### src/rtl/wb_arb_pkg.sv
// Shared types and constants for the writeback result arbiter.
// Source codes are 1-based so that 3'b000 can mean "no result".
package wb_arb_pkg;

  typedef logic [2:0] src_code_t;

  localparam int unsigned NUM_SRC = 5;

  localparam src_code_t SRC_NONE = 3'b000;
  localparam src_code_t SRC_0    = 3'b001;
  localparam src_code_t SRC_1    = 3'b010;
  localparam src_code_t SRC_2    = 3'b011;
  localparam src_code_t SRC_3    = 3'b100;
  localparam src_code_t SRC_4    = 3'b101;

  function automatic src_code_t idx_to_code(input logic [2:0] idx);
    case (idx)
      3'd0:    return SRC_0;
      3'd1:    return SRC_1;
      3'd2:    return SRC_2;
      3'd3:    return SRC_3;
      3'd4:    return SRC_4;
      default: return SRC_NONE;
    endcase
  endfunction

endpackage

### src/rtl/rr_pick5.sv
// Combinational 5-way round-robin pick: first valid source at or after ptr,
// wrapping 4 -> 0.
module rr_pick5
  import wb_arb_pkg::*;
(
  input  logic [4:0] valid,
  input  logic [2:0] ptr,
  output logic [4:0] grant_oh,
  output logic [2:0] grant_idx,
  output logic       any
);

  logic       found;
  logic [2:0] cand;

  always_comb begin
    grant_oh  = '0;
    grant_idx = '0;
    found     = 1'b0;
    cand      = '0;
    for (int unsigned k = 0; k < NUM_SRC; k++) begin
      cand = 3'((32'(ptr) + k) % NUM_SRC);
      if (!found && valid[cand]) begin
        found     = 1'b1;
        grant_idx = cand;
      end
    end
    grant_oh[grant_idx] = found;
  end

  assign any = |valid;

endmodule

### src/rtl/wb_result_arbiter.sv
// Round-robin arbiter feeding one output register for the 5-way writeback select.
// Optional per-source saturating grant counters under WB_ARB_STATS_EN.
module wb_result_arbiter
  import wb_arb_pkg::*;
#(
  parameter int unsigned N = 20
`ifdef WB_ARB_STATS_EN
  , parameter int unsigned CNT_W = 16
`endif
) (
  input  logic                   clk,
  input  logic                   rst_n,
  input  logic [4:0]             src_valid,
  input  logic [5*N-1:0]         src_data,
  output logic [4:0]             src_ready,
  output logic                   out_valid,
  output logic [N-1:0]           out_data,
  output src_code_t              out_sel,
  input  logic                   out_ready
`ifdef WB_ARB_STATS_EN
  , output logic [5*CNT_W-1:0]   grant_cnt
`endif
);

  logic            valid_q, valid_d;
  logic [N-1:0]    data_q, data_d;
  src_code_t       sel_q, sel_d;
  logic [2:0]      ptr_q, ptr_d;

  logic            load_en;
  logic [4:0]      grant_oh;
  logic [2:0]      grant_idx;
  logic            any;
  logic [N-1:0]    src_word [NUM_SRC];

  rr_pick5 u_pick (
    .valid     (src_valid),
    .ptr       (ptr_q),
    .grant_oh  (grant_oh),
    .grant_idx (grant_idx),
    .any       (any)
  );

  always_comb begin
    for (int unsigned i = 0; i < NUM_SRC; i++) begin
      src_word[i] = src_data[i*N +: N];
    end
  end

  assign load_en = !valid_q || out_ready;

  // rst_n gating keeps ready low during reset, when load_en is forced high.
  assign src_ready = grant_oh & {5{load_en && any && rst_n}};

  always_comb begin
    valid_d = valid_q;
    data_d  = data_q;
    sel_d   = sel_q;
    ptr_d   = ptr_q;
    if (load_en) begin
      if (any) begin
        valid_d = 1'b1;
        data_d  = src_word[grant_idx];
        sel_d   = idx_to_code(grant_idx);
        ptr_d   = (grant_idx == 3'd4) ? 3'd0 : grant_idx + 3'd1;
      end else begin
        valid_d = 1'b0;
        sel_d   = SRC_NONE;
      end
    end
  end

  always_ff @(posedge clk or negedge rst_n) begin
    if (!rst_n) begin
      valid_q <= 1'b0;
      data_q  <= '0;
      sel_q   <= SRC_NONE;
      ptr_q   <= '0;
    end else begin
      valid_q <= valid_d;
      data_q  <= data_d;
      sel_q   <= sel_d;
      ptr_q   <= ptr_d;
    end
  end

  assign out_valid = valid_q;
  assign out_data  = data_q;
  assign out_sel   = sel_q;

`ifdef WB_ARB_STATS_EN
  logic [CNT_W-1:0] cnt_q [NUM_SRC];
  logic [CNT_W-1:0] cnt_d [NUM_SRC];

  always_comb begin
    for (int unsigned i = 0; i < NUM_SRC; i++) begin
      cnt_d[i] = cnt_q[i];
      if (src_ready[i] && (cnt_q[i] != '1)) begin
        cnt_d[i] = cnt_q[i] + CNT_W'(1);
      end
    end
  end

  always_ff @(posedge clk or negedge rst_n) begin
    if (!rst_n) begin
      for (int unsigned i = 0; i < NUM_SRC; i++) begin
        cnt_q[i] <= '0;
      end
    end else begin
      for (int unsigned i = 0; i < NUM_SRC; i++) begin
        cnt_q[i] <= cnt_d[i];
      end
    end
  end

  always_comb begin
    grant_cnt = '0;
    for (int unsigned i = 0; i < NUM_SRC; i++) begin
      grant_cnt[i*CNT_W +: CNT_W] = cnt_q[i];
    end
  end
`endif

endmodule

### config.mk
export PLATFORM = ihp-sg13g2
export DESIGN_NAME = wb_result_arbiter
export DESIGN_NICKNAME = d
export VERILOG_FILES = /design/src/rtl/wb_arb_pkg.sv /design/src/rtl/rr_pick5.sv /design/src/rtl/wb_result_arbiter.sv
export SDC_FILE = /design/constraint.sdc
export NUM_CORES = 1
export LEC_CHECK = 0
export BUFFER_PORTS_ARGS = -buffer_cell sg13g2_buf_2
export CORE_MARGIN = 22
export CORE_UTILIZATION = 50
export DETAILED_ROUTE_END_ITERATION = 10
export PLACE_DENSITY = 0.83
export SLEW_MARGIN = 5
export SYNTH_ARGS = -nofsm -noshare
export SYNTH_HDL_FRONTEND = slang
export SYNTH_SLANG_ARGS = --single-unit
### constraint.sdc
create_clock -name clk -period 2.1 [get_ports clk]
set_input_delay 0.105 -clock clk [delete_from_list [all_inputs] [get_ports clk]]
set_output_delay 0.105 -clock clk [all_outputs]
set_load 0.005 [all_outputs]
Word level (Yosys, flattened, before mapping). Index checks and enable logic that the tools add are counted. W data, S select, Z words.

Register bits after elaboration: 27. Input port bits: 108. Output and inout port bits: 29. Logic and storage cells: 74.

$add $sub $neg: 5. Divide/modulo/power cells: 5. $lt $le $gt $ge: 8. Equality and inequality tests: 4. Multiplexer cells: 29. Bitwise gates (word level): 3. Reduce and logical (&&, ||, !) cells: 16.

Operators by type and width (count): $mod A32 B3 Y32 const B (4); $bmux W20 S3 (1); $mux W20 (2); $mod A3 B3 Y32 const B (1); $lt A3 B4 Y1 const B (6); $mux W3 (7); $bmux W1 S3 (5); $pmux W3 S5 (1); $mux W1 (12); $and A5 B5 Y5 (2); $add A3 B2 Y4 const B (2); $logic_and A1 B1 Y1 (7); $eq A3 B2 Y1 const B (2); $logic_not A1 Y1 (5); $reduce_or A5 Y1 (1); $add A3 B1 Y4 const B (1); $add A3 B3 Y4 const B (1); $ge A4 B4 Y1 const B (1); $not A3 Y4 (1); $add A3 B1 Y3 const B (1); $demux W1 S3 (1); $eq A3 B1 Y1 const B (1); $eq A3 B3 Y1 const B (1); $ge A3 B1 Y1 const B (1); 3 further kinds (3).

Depth between registers and ports, before layout. Gate-level depths: netlist of run 1.

Word-level depth: 22. Depth in mapped cells: 14. Depth with buffers taken out: 9.

Hierarchy. A second synthesis of run 1 with hierarchy kept.

Cell total of the unflattened synthesis: 330. Area total of the unflattened synthesis: 5199.8 um2.

By module, submodules not included: wb_result_arbiter (instances 1, cells an instance 184, area an instance 3646.9 um2, seq. area each 1322.7 um2); rr_pick5 (instances 1, cells an instance 146, area an instance 1552.9 um2, seq. area each 0.0 um2).

Worst setup path before layout of run 1. Ideal clock, no wire load.

Kind: register to register. Start point: register ptr_q[2]. End point: register data_q[4] (netlist: out_data[4]). Library setup time: 0.128 ns. Arrival time: 1.605 ns. Data required time: 1.972 ns. Setup slack: 0.367 ns. Stages on the path, launching flop included: 13. Path buffers: 4. Clock period less this slack: 1.733 ns. Cells stage by stage: dfrbpq_1 buf_16 buf_16 mux2_1 mux2_1 a221oi_1 and3_1 or2_1 buf_8 buf_16 mux2_1 a22oi_1 a22oi_1.

Longest elaborated chain between the ends: 20. Elaborated cells on any way between the ends: 40. Those cells by class: add/sub (4); div (5); mux (22); bitwise (1); reduce/logical (8).

RTL lines: start, declared (RTL line wb_result_arbiter.sv:28) `logic [2:0] ptr_q, ptr_d;`; start signal, assigned (RTL line wb_result_arbiter.sv:83) `ptr_q <= ptr_d;`; parallel branches: the longest is 15 deep, another holds $mod A32 B3 Y32; $mux W3 (*) (RTL line rr_pick5.sv:23) `if (!found && valid[cand]) begin`; $not A3 Y4 (not written as such) (*) (RTL line wb_result_arbiter.sv:63) `data_d = src_word[grant_idx];`; $bmux W20 S3 (*) (RTL line wb_result_arbiter.sv:63); $mux W20 (not written as such) (*) (2 in series) (RTL line wb_result_arbiter.sv:63); end signal, assigned (RTL line wb_result_arbiter.sv:81) `data_q <= data_d;`; end, declared (RTL line wb_result_arbiter.sv:26) `logic [N-1:0] data_q, data_d;`.

Every way passes the cells marked *. The select of a mux whose other input is x is not followed. A chain may end at the register's enable or synchronous reset.

Final worst setup path of run 1.
Start point: register ptr_q[1]. End point: output src_ready[0].

Longest elaborated chain between the ends: 22. Elaborated cells on any way between the ends: 44. Those cells by class: add/sub (4); div (5); order compare (2); mux (22); bitwise (2); reduce/logical (9).

RTL lines: parallel branches: the longest is 20 deep, another holds $mod A32 B3 Y32; $and A5 B5 Y5 (no line) (*); $and A5 B5 Y5 (*) (RTL line wb_result_arbiter.sv:53) `assign src_ready = grant_oh & {5{load_en && any && rst_n}};`; end, declared (RTL line wb_result_arbiter.sv:15) `output logic [4:0] src_ready,`.

Marks and branches as above.

==> impl_metrics.env, run 1 <==
export IMPL_ant_nets=0
export IMPL_overflow=0
export IMPL_r2r_slack_ps=150
export IMPL_critPathCapture="src_ready[0]"
export IMPL_finalMaxSlewViolations=0
export IMPL_hold_start="src_data[99]"
export IMPL_slowest_stage="dfrbpq_2"
export IMPL_coreArea_sq_um=9070
export IMPL_place_area_sq_um=5830
export IMPL_htree_levels=2
export IMPL_routed_wl_um=13900
export IMPL_clockRootBuffer="buf_4"
export IMPL_grt_max_degree=9
export IMPL_arrival_ps=1910
export IMPL_synth_flop_cell="dfrbpq_1"
export IMPL_status="finished clean"
export IMPL_synth_top_area_cell="dfrbpq_1"
export IMPL_crit_required_ps=2000
export IMPL_synth_top_area_share=0.284
export IMPL_crit_path_cell_trace="buf_4 > buf_4 > nor2_1 > o21ai_1 > buf_2 > buf_1 > nand2_1 > and4_1 > a21oi_1 > nand2_2 > buf_1 > nor4_2 > buf_2"
export IMPL_synth_common_cells="mux2_1 (49), a22oi_1 (44), a21oi_1 (31)"
export IMPL_r2r_start="ptr_q[1]"
export IMPL_wire_per_inst_um=28.1
export IMPL_finalCritPeriodShare=0.959
export IMPL_start_util=0.513
export IMPL_ys_warn_count=1
export IMPL_io_buffers=136
export IMPL_setup_violations=0
export IMPL_wl_metal3_um=5590
export IMPL_clk_pin_slew_ps=50
export IMPL_tritoncts="built"
export IMPL_drc=0
export IMPL_drive_gt1_frac=0.354
export IMPL_slowest_delay_ps=240
export IMPL_syn_num_nets=422
export IMPL_placementRows=25
export IMPL_postSynthAreaPerCell_sq_um=14.8
export IMPL_synthesis_instances=314
export IMPL_path_buf_inv=6
export IMPL_diodes=0
export IMPL_cp_depth=13
export IMPL_path_class="flop to primary output"
export IMPL_die_h_um=140
export IMPL_cp_end_kind="primary output"
export IMPL_die_w_um=140
export IMPL_max_freq_ghz=0.496
export IMPL_vias_per_cell=6.23
export IMPL_wl_metal2_um=7450
export IMPL_crit_path_max_fanout=8
export IMPL_fin_worst_skew_ps=0.929
export IMPL_clk_path_buf_depth=2
export IMPL_worstReg2RegEnd="out_data[12]"
export IMPL_slew_headroom=0.902
export IMPL_stdcell_area_sq_um=6140
export IMPL_drt_iter0_markers=239
export IMPL_dp_cells=473
export IMPL_clock_latency_ps=190
export IMPL_synth_area_leaders="dfrbpq_1 (28%), mux2_1 (19%), a22oi_1 (10%)"
export IMPL_utilization=0.676
export IMPL_antenna_found_initial=0
export IMPL_crit_family="buffers and inverters"
export IMPL_worstSetupStartpoint="ptr_q[1]"
export IMPL_synth_seq_area_share=0.284
export IMPL_grt_pass1_vias=2966
export IMPL_worstSetupStartpointType="flop"
export IMPL_synth_ff_latch_count=27
export IMPL_min_period_ps=2010
export IMPL_worst_slew_pin_slew_ps=246
export IMPL_vias=3096
export IMPL_dp_hpwl_um=11500
export IMPL_drv_fanout=0
export IMPL_cts_buffers=5
export IMPL_final_setup_tns_ps=0
export IMPL_cts_sinks=27
export IMPL_n_tap_cell=0
export IMPL_ios=137
export IMPL_place_congestion=0.625
export IMPL_track_usage=0.0931
export IMPL_die_area_sq_um=19700
export IMPL_fillers=457
export IMPL_dr_wl_metal4_um=911
export IMPL_fin_nets=606
export IMPL_first_pass_iters=4
export IMPL_min_path_type="input port to flop"
export IMPL_synth_most_common_cell="mux2_1"
export IMPL_yosysUniqueCellTypes=34
export IMPL_cap_violations=0
export IMPL_r2r_cells=14
export IMPL_areaGrowthSynthToFinish_pct=31.9
export IMPL_syn_area_sq_um=4650
export IMPL_grt_pass1_wl_um=20400
export IMPL_layoutNonFillerInstCount=497
export IMPL_hold_viol=0
## worst min-delay path by stage
| stage | slack, ps | depth (start not counted) | endpoint |
|---|---|---|---|
| after floorplan | 200 | 0 | out_data[0] |
| after detailed placement | 280 | 2 | out_sel[0] |
| after CTS | 120 | 3 | out_data[19] |
| after global routing | 120 | 3 | out_data[2] |
| final | 130 | 3 | out_data[19] |
| after global placement | 280 | 2 | out_sel[0] |
## per-layer routing
layer,global-route usage,vias up,part of all wire
Metal1,-,1530,-
Metal2,0.253,1395,0.53
Metal3,0.135,171,0.40
Metal4,0.000238,0,0.065
Metal5,0,-,0
## layout make-up
cell class	count	area [sq um]	area share
multi-input cells	236	2760	0.450
clock buffers	5	72.6	0.0118
repair buffers	203	1830	0.297
inverters	25	142	0.0231
clock inverters	1	5.44	0.000887
flip-flops and latches	27	1330	0.216
## logic make-up (layout without fill, tap and decap cells)
group	count (synthesis)	in the layout	synth area share
flip-flops	27	27	0.284
AND/OR/NAND/NOR	84	84	0.163
AO/OA/AOI/OAI	102	102	0.226
XOR/XNOR	1	1	0.00312
buffers and inverters	51	234	0.133
multiplexers	49	49	0.191
## tightest hold or removal path, cell delays in order
cell     delay (ps)
buf_2            60
a22oi_1          70
a22oi_1          60
## layout by cell type (no fill, tap or decap), types with 4 or more instances in the layout
cell type,instances
buf_8,4
dfrbpq_1,24
buf_4,8
a21oi_1,31
mux2_1,49
nor2b_1,6
nand2b_1,9
nor3_1,7
buf_2,146
inv_1,23
nand2_1,12
nand2_2,4
buf_1,50
a21o_1,5
a22oi_1,44
or2_1,4
o21ai_1,17
nor2_1,18
a221oi_1,5
and2_1,4
## timing repair
action | in CTS | in global routing
setup buffers | 3 | 15
gates cloned | 0 | 0
endpoints found under the setup margin | 3 | 23
pin swaps | 1 | 4
hold endpoints to repair | 0 | 0
gates resized for setup | 3 | 17
hold buffers | 0 | 0
## registers in the layout, summed over array words and instances, names as in the netlist
signal and flops:
out_valid 1, out_data 20, out_sel 3, ptr_q 3
## stage by stage
step | setup slack, ps | hold slack [ps]
after floorplan | 367 | 202
after global placement | 84.3 | 278
after detailed placement | 7.81 | 279
after CTS | 0.708 | 120
after global routing | -38.0 | 122
final | 85.4 | 131
Power of run 1 is not shown: default switching activity piles up to over one toggle a cycle in this logic, so the estimate is an artifact.
==> run 2, diff against run 1 <==
--- a/config.mk
+++ b/config.mk
@@ -5,6 +5,7 @@
 export SDC_FILE = /design/constraint.sdc
 export NUM_CORES = 1
 export LEC_CHECK = 0
+export ABC_AREA = 1
 export BUFFER_PORTS_ARGS = -buffer_cell sg13g2_buf_2
 export CORE_MARGIN = 22
 export CORE_UTILIZATION = 50
==> run 2 against run 1 <==
Die area grew 0.72%. Highest routed layer is now Metal5. Utilization rose by 4.9 points. First-iteration DRC count is 15% higher. Cell count rose by 29%. Design area up 7.7%. Critical path depth up 3. Wire length grew 7.0%. Register-to-register slack lost 80 ps. Global-route usage grew 0.30 points. Clock-buffer cell count unchanged.
==> impl_metrics.env, run 2 <==
export IMPL_status="finished clean"
export IMPL_tritoncts="built"
export IMPL_clock_latency_ps=200
export IMPL_antenna_found_initial=0
export IMPL_slew_headroom=0.908
export IMPL_vias_per_cell=5.62
export IMPL_die_h_um=141
export IMPL_io_buffers=136
export IMPL_place_congestion=0.641
export IMPL_fin_nets=749
export IMPL_holdWs_ps=133
export IMPL_grt_max_degree=9
export IMPL_synth_top_area_cell="dfrbpq_1"
export IMPL_yosysUniqueCellTypes=21
export IMPL_dr_wl_metal4_um=705
export IMPL_first_pass_iters=5
export IMPL_rsz0062_at_grt="yes"
export IMPL_drc=0
export IMPL_hold_viol=0
export IMPL_r2r_slack_ps=70
export IMPL_die_area_sq_um=19900
export IMPL_start_util=0.516
export IMPL_ios=137
export IMPL_clk_path_buf_depth=2
export IMPL_grt_pass1_wl_um=21600
export IMPL_synth_common_cells="nand2_1 (160), nand3_1 (59), a21oi_1 (48)"
export IMPL_wire_per_inst_um=23.3
export IMPL_synth_flop_cell="dfrbpq_1"
export IMPL_areaGrowthSynthToFinish_pct=40.6
export IMPL_largest_reg_flops=20
export IMPL_min_path_type="input port to asynchronous set/reset pin"
export IMPL_timing_final_ws_setup_ps=44.3
export IMPL_placementRows=25
export IMPL_finalCritPeriodShare=0.979
export IMPL_drt_iter0_markers=274
export IMPL_arrival_ps=1950
export IMPL_worst_slew_pin_slew_ps=231
export IMPL_postSynthAreaPerCell_sq_um=10.4
export IMPL_crit_path_max_fanout=7
export IMPL_final_cell_mix="buf_2 (149), nand2_1 (147), nand3_1 (59), a21oi_1 (46), inv_1 (43)"
export IMPL_drv_fanout=0
export IMPL_finalMaxSlewViolations=0
export IMPL_path_class="flop to primary output"
export IMPL_dp_hpwl_um=12300
export IMPL_wl_metal2_um=7080
export IMPL_routed_wl_um=14900
export IMPL_n_tap_cell=0
export IMPL_overflow=0
export IMPL_diodes=0
export IMPL_setup_violations=0
export IMPL_synth_top_area_share=0.281
export IMPL_cts_hold_buf=0
export IMPL_utilization=0.725
export IMPL_crit_required_ps=2000
export IMPL_die_w_um=141
export IMPL_wl_metal3_um=7130
export IMPL_syn_num_nets=561
export IMPL_synth_ff_latch_count=27
export IMPL_fin_worst_skew_ps=5.55
export IMPL_syn_area_sq_um=4700
export IMPL_min_period_ps=2060
export IMPL_cap_violations=0
export IMPL_grt_pass1_vias=3408
export IMPL_worstSetupStartpointType="flop"
export IMPL_track_usage=0.0962
export IMPL_clk_pin_slew_ps=50
export IMPL_cp_end_kind="primary output"
export IMPL_synth_area_leaders="dfrbpq_1 (28%), nand2_1 (25%), nand3_1 (11%)"
export IMPL_final_setup_tns_ps=0
export IMPL_synth_seq_area_share=0.281
export IMPL_ys_warn_count=1
export IMPL_drive_gt1_frac=0.334
export IMPL_final_common_cell="buf_2"
export IMPL_cts_sinks=27
export IMPL_pre_cts_ws_ps=-96.7
export IMPL_htree_levels=2
export IMPL_ant_nets=0
export IMPL_clockRootBuffer="buf_4"
export IMPL_synthesis_instances=453
export IMPL_vias=3599
export IMPL_max_freq_ghz=0.486
export IMPL_cts_buffers=5
export IMPL_synth_most_common_cell="nand2_1"
export IMPL_coreArea_sq_um=9120
run 2: cell types whose count changed in the layout (fill, tap and decap cells not counted), sizes merged, moves of 4 or more:
cell	delta
and2	-4
mux2	-49
a21oi	+17
nand2	+146
a21o	-5
a22oi	-43
a221oi	-5
or2	-5
inv	+23
nand2b	-7
nor2	+12
nand3	+56
nor2b	+21
run 2: metrics by stage:
stage | std cells | instance area [sq um]
after global routing | 640 | 6610
after detailed placement | 616 | 6160
after global placement | 616 | 6160
after CTS | 625 | 6280
final | 640 | 6610
after floorplan | 453 | 4700
run 2: layout make-up:
type | count | area [sq um]
multi-input cells | 358 | 3080
fillers | 490 | 2510
repair buffers | 201 | 1850
flip-flops and latches | 27 | 1330
inverters | 48 | 276
clock buffers | 5 | 72.6
clock inverters | 1 | 5.44
run 2: kinds of logic (layout without fill, tap and decap cells):
family / Yosys count / after routing / share of synthesized area
compound gates: 64 / 64 / 0.124
buf+inv: 68 / 255 / 0.0930
flops: 27 / 27 / 0.281
xor+xnor: 1 / 1 / 0.00309
simple gates: 293 / 293 / 0.499
run 2: worst max-delay path, stage by stage (launching register included):
cell and delay (ps):
dfrbpq_2 240, xor2_1 130, buf_4 120, nand3_1 90, nand3_1 70, nand2_1 80
nand2_1 70, nand2_2 60, nor2b_2 110, nand3_1 180, nor3_2 140, nor2_2 90
nor2_2 110, buf_8 110, inv_4 30, nor2_2 40, buf_2 90
run 2: what timing repair did:
item	CTS	global route
setup endpoints to repair	20	27
setup buffers	3	15
pin swaps	1	17
gates resized for setup	7	54
run 2: per-layer routing:
metal | global-route usage | part of all wire
Metal5 | 0 | 0.00080
Metal4 | 0.00190 | 0.047
Metal3 | 0.165 | 0.48
Metal2 | 0.225 | 0.47
run 2: final timing paths:
| kind | from | to | cells after the start |
|---|---|---|---|
| max in group asynchronous | rst_n | out_data[3] | 3 |
| hold reg to reg | out_data[15] | out_data[15] | 2 |
| hold / removal | rst_n | out_data[2] | 1 |
| setup / recovery | ptr_q[0] | src_ready[3] | 16 |
| setup reg to reg | ptr_q[0] | out_data[7] | 18 |
| min in group clk | out_ready | out_sel[2] | 3 |
Power of run 2 is left out for the same reason.
==> run 3, diff against run 2 <==
--- a/config.mk
+++ b/config.mk
@@ -6,7 +6,7 @@
 export NUM_CORES = 1
 export LEC_CHECK = 0
 export ABC_AREA = 1
-export BUFFER_PORTS_ARGS = -buffer_cell sg13g2_buf_2
+export BUFFER_PORTS_ARGS = -buffer_cell sg13g2_buf_4
 export CORE_MARGIN = 22
 export CORE_UTILIZATION = 50
 export DETAILED_ROUTE_END_ITERATION = 10
==> run 3 against run 2 <==
The run now ends with setup timing unresolved. Utilization up 13 points. Sequential cell count unchanged. Cell count up 3.9%. Fmax down 6.6%. Wire length up 10%. Worst setup slack worse by 140 ps. Register-to-register slack worse by 160 ps. Design area up 17%. Hold slack worse by 9.7 ps. Via count up 4.3%. Clock-buffer cell count unchanged.
==> impl_metrics.env, run 3 (synthesis results as in run 2) <==
export IMPL_crit_path_max_fanout=7
export IMPL_start_util=0.516
export IMPL_max_freq_ghz=0.454
export IMPL_areaGrowthSynthToFinish_pct=65.1
export IMPL_die_h_um=141
export IMPL_fillers=366
export IMPL_path_class="flop to primary output"
export IMPL_wl_metal2_um=8010
export IMPL_vias=3752
export IMPL_fin_worst_skew_ps=4.38
export IMPL_clk_pin_slew_ps=50
export IMPL_place_congestion=0.629
export IMPL_min_period_ps=2200
export IMPL_tritoncts="built"
export IMPL_wire_per_inst_um=24.7
export IMPL_first_pass_iters=4
export IMPL_drt_iter0_markers=243
export IMPL_rsz0062_at_grt="yes"
export IMPL_cap_violations=0
export IMPL_dp_cells=620
export IMPL_n_tap_cell=0
export IMPL_die_area_sq_um=19900
export IMPL_ios=137
export IMPL_placementRows=25
export IMPL_io_buffers=136
export IMPL_status="complete, but fails checks"
export IMPL_fin_nets=774
export IMPL_ant_nets=0
export IMPL_crit_path_cell_trace="xor2_1 > buf_2 > nand2_2 > nand2_1 > nand3_1 > nand2_1 > nor2b_2 > nor2_2 > buf_1 > nand3_1 > buf_1 > nor3_2 > nor2_2 > nor2_2 > buf_8 > inv_2 > nor2_2 > buf_8"
export IMPL_routed_wl_um=16400
export IMPL_coreArea_sq_um=9120
export IMPL_clockRootBuffer="buf_4"
export IMPL_arrival_ps=2100
export IMPL_grt_pass1_vias=3530
export IMPL_r2r_slack_ps=-90
export IMPL_clk_path_buf_depth=2
export IMPL_diodes=0
export IMPL_highest_layer="Metal4"
export IMPL_htree_levels=2
export IMPL_track_usage=0.106
export IMPL_wl_metal3_um=7460
export IMPL_path_common_cell="nor2_2"
export IMPL_slew_headroom=0.887
export IMPL_worstSetupStartpointType="flop"
export IMPL_drv_fanout=0
export IMPL_overflow=0
export IMPL_cp_end_kind="primary output"
export IMPL_setup_violations=23
export IMPL_cts_sinks=27
export IMPL_die_w_um=141
export IMPL_violations="setup timing"
export IMPL_timing_final_ws_setup_ps=-100
export IMPL_slowest_delay_ps=230
export IMPL_slowest_stage="dfrbpq_2"
export IMPL_dp_hpwl_um=13100
export IMPL_crit_required_ps=2000
export IMPL_vias_per_cell=5.64
export IMPL_clock_latency_ps=200
export IMPL_grt_max_degree=9
export IMPL_grt_pass1_wl_um=23600
export IMPL_cts_buffers=5
export IMPL_dr_wl_metal4_um=939
export IMPL_cts_hold_buf=0
export IMPL_holdWs_ps=123
export IMPL_final_cell_mix="nand2_1 (145), buf_4 (145), nand3_1 (59), buf_1 (58)"
export IMPL_hold_viol=0
export IMPL_finalMaxSlewViolations=0
export IMPL_antenna_found_initial=0
export IMPL_min_path_type="input port to asynchronous set/reset pin"
export IMPL_layoutNonFillerInstCount=665
export IMPL_worst_slew_pin_slew_ps=282
export IMPL_drive_gt1_frac=0.346
export IMPL_drc=0
export IMPL_largest_reg_flops=20
export IMPL_finalCritPeriodShare=1.05
==> run 3: changes by cell type in the layout (fill, tap and decap cells not counted), moves of 2 or more <==
cell | previous run | this run
buf_1 | 39 | 58
buf_2 | 149 | 12
buf_8 | 3 | 15
inv_2 | 5 | 7
nand2_1 | 147 | 145
nor2b_2 | 2 | 4
nor2b_1 | 26 | 24
buf_4 | 15 | 145
a21oi_2 | 2 | 6
a21oi_1 | 46 | 42
nand2_2 | 15 | 17
==> run 3: area by class of cell <==
type / instances / area, sq um / share of cell area
inverters: 48 / 274 / 0.0353
flip-flops and latches: 27 / 1330 / 0.171
clock inverters: 1 / 5.44 / 0.000701
repair buffers: 226 / 2960 / 0.382
multi-input cells: 358 / 3120 / 0.402
clock buffers: 5 / 72.6 / 0.00935
==> run 3: final timing paths <==
check | from | endpoint | cells after the start
worst max-delay path | ptr_q[2] | src_ready[3] | 18
worst min-delay path | rst_n | out_data[6] | 1
worst max register to register | ptr_q[2] | out_data[15] | 22
worst min register to register | out_data[5] | out_data[5] | 2
max in group asynchronous | rst_n | out_data[15] | 3
min in group clk | src_data[95] | out_data[15] | 5
==> run 3: routing by layer <==
layer / vias to the layer above / GRT usage
Metal4: 0 / 0
Metal3: 158 / 0.172
Metal2: 1705 / 0.263
Metal5: - / 0
Metal1: 1889 / -
==> run 3: what timing repair did <==
action                     CTS  global route
pin swaps                    4            23
gates resized for setup     19            66
setup endpoints to repair   20            29
setup buffers                9            30
==> run 3: per-stage QoR <==
stage	TNS, ps	cell area, sq um	worst slack [ps]	util
3_3_place_gp	0	6960	55.8	0.764
5_1_grt	-3990	7760	-226	0.851
6_report	-930	7760	-100	0.851
2_1_floorplan	0	4700	295	-
3_5_place_dp	-94.5	6960	-27.1	0.764
4_1_cts	-6.44	7190	-6.44	0.789
==> run 3: critical path: cells and delay by family (launching register included) <==
family                    cells  cell delay [ps]
buffers and inverters         6              570
and+or+nand+nor              11              960
xor gates and xnor gates      1              120
DFF                           1              230
Power of run 3 is left out for the same reason.
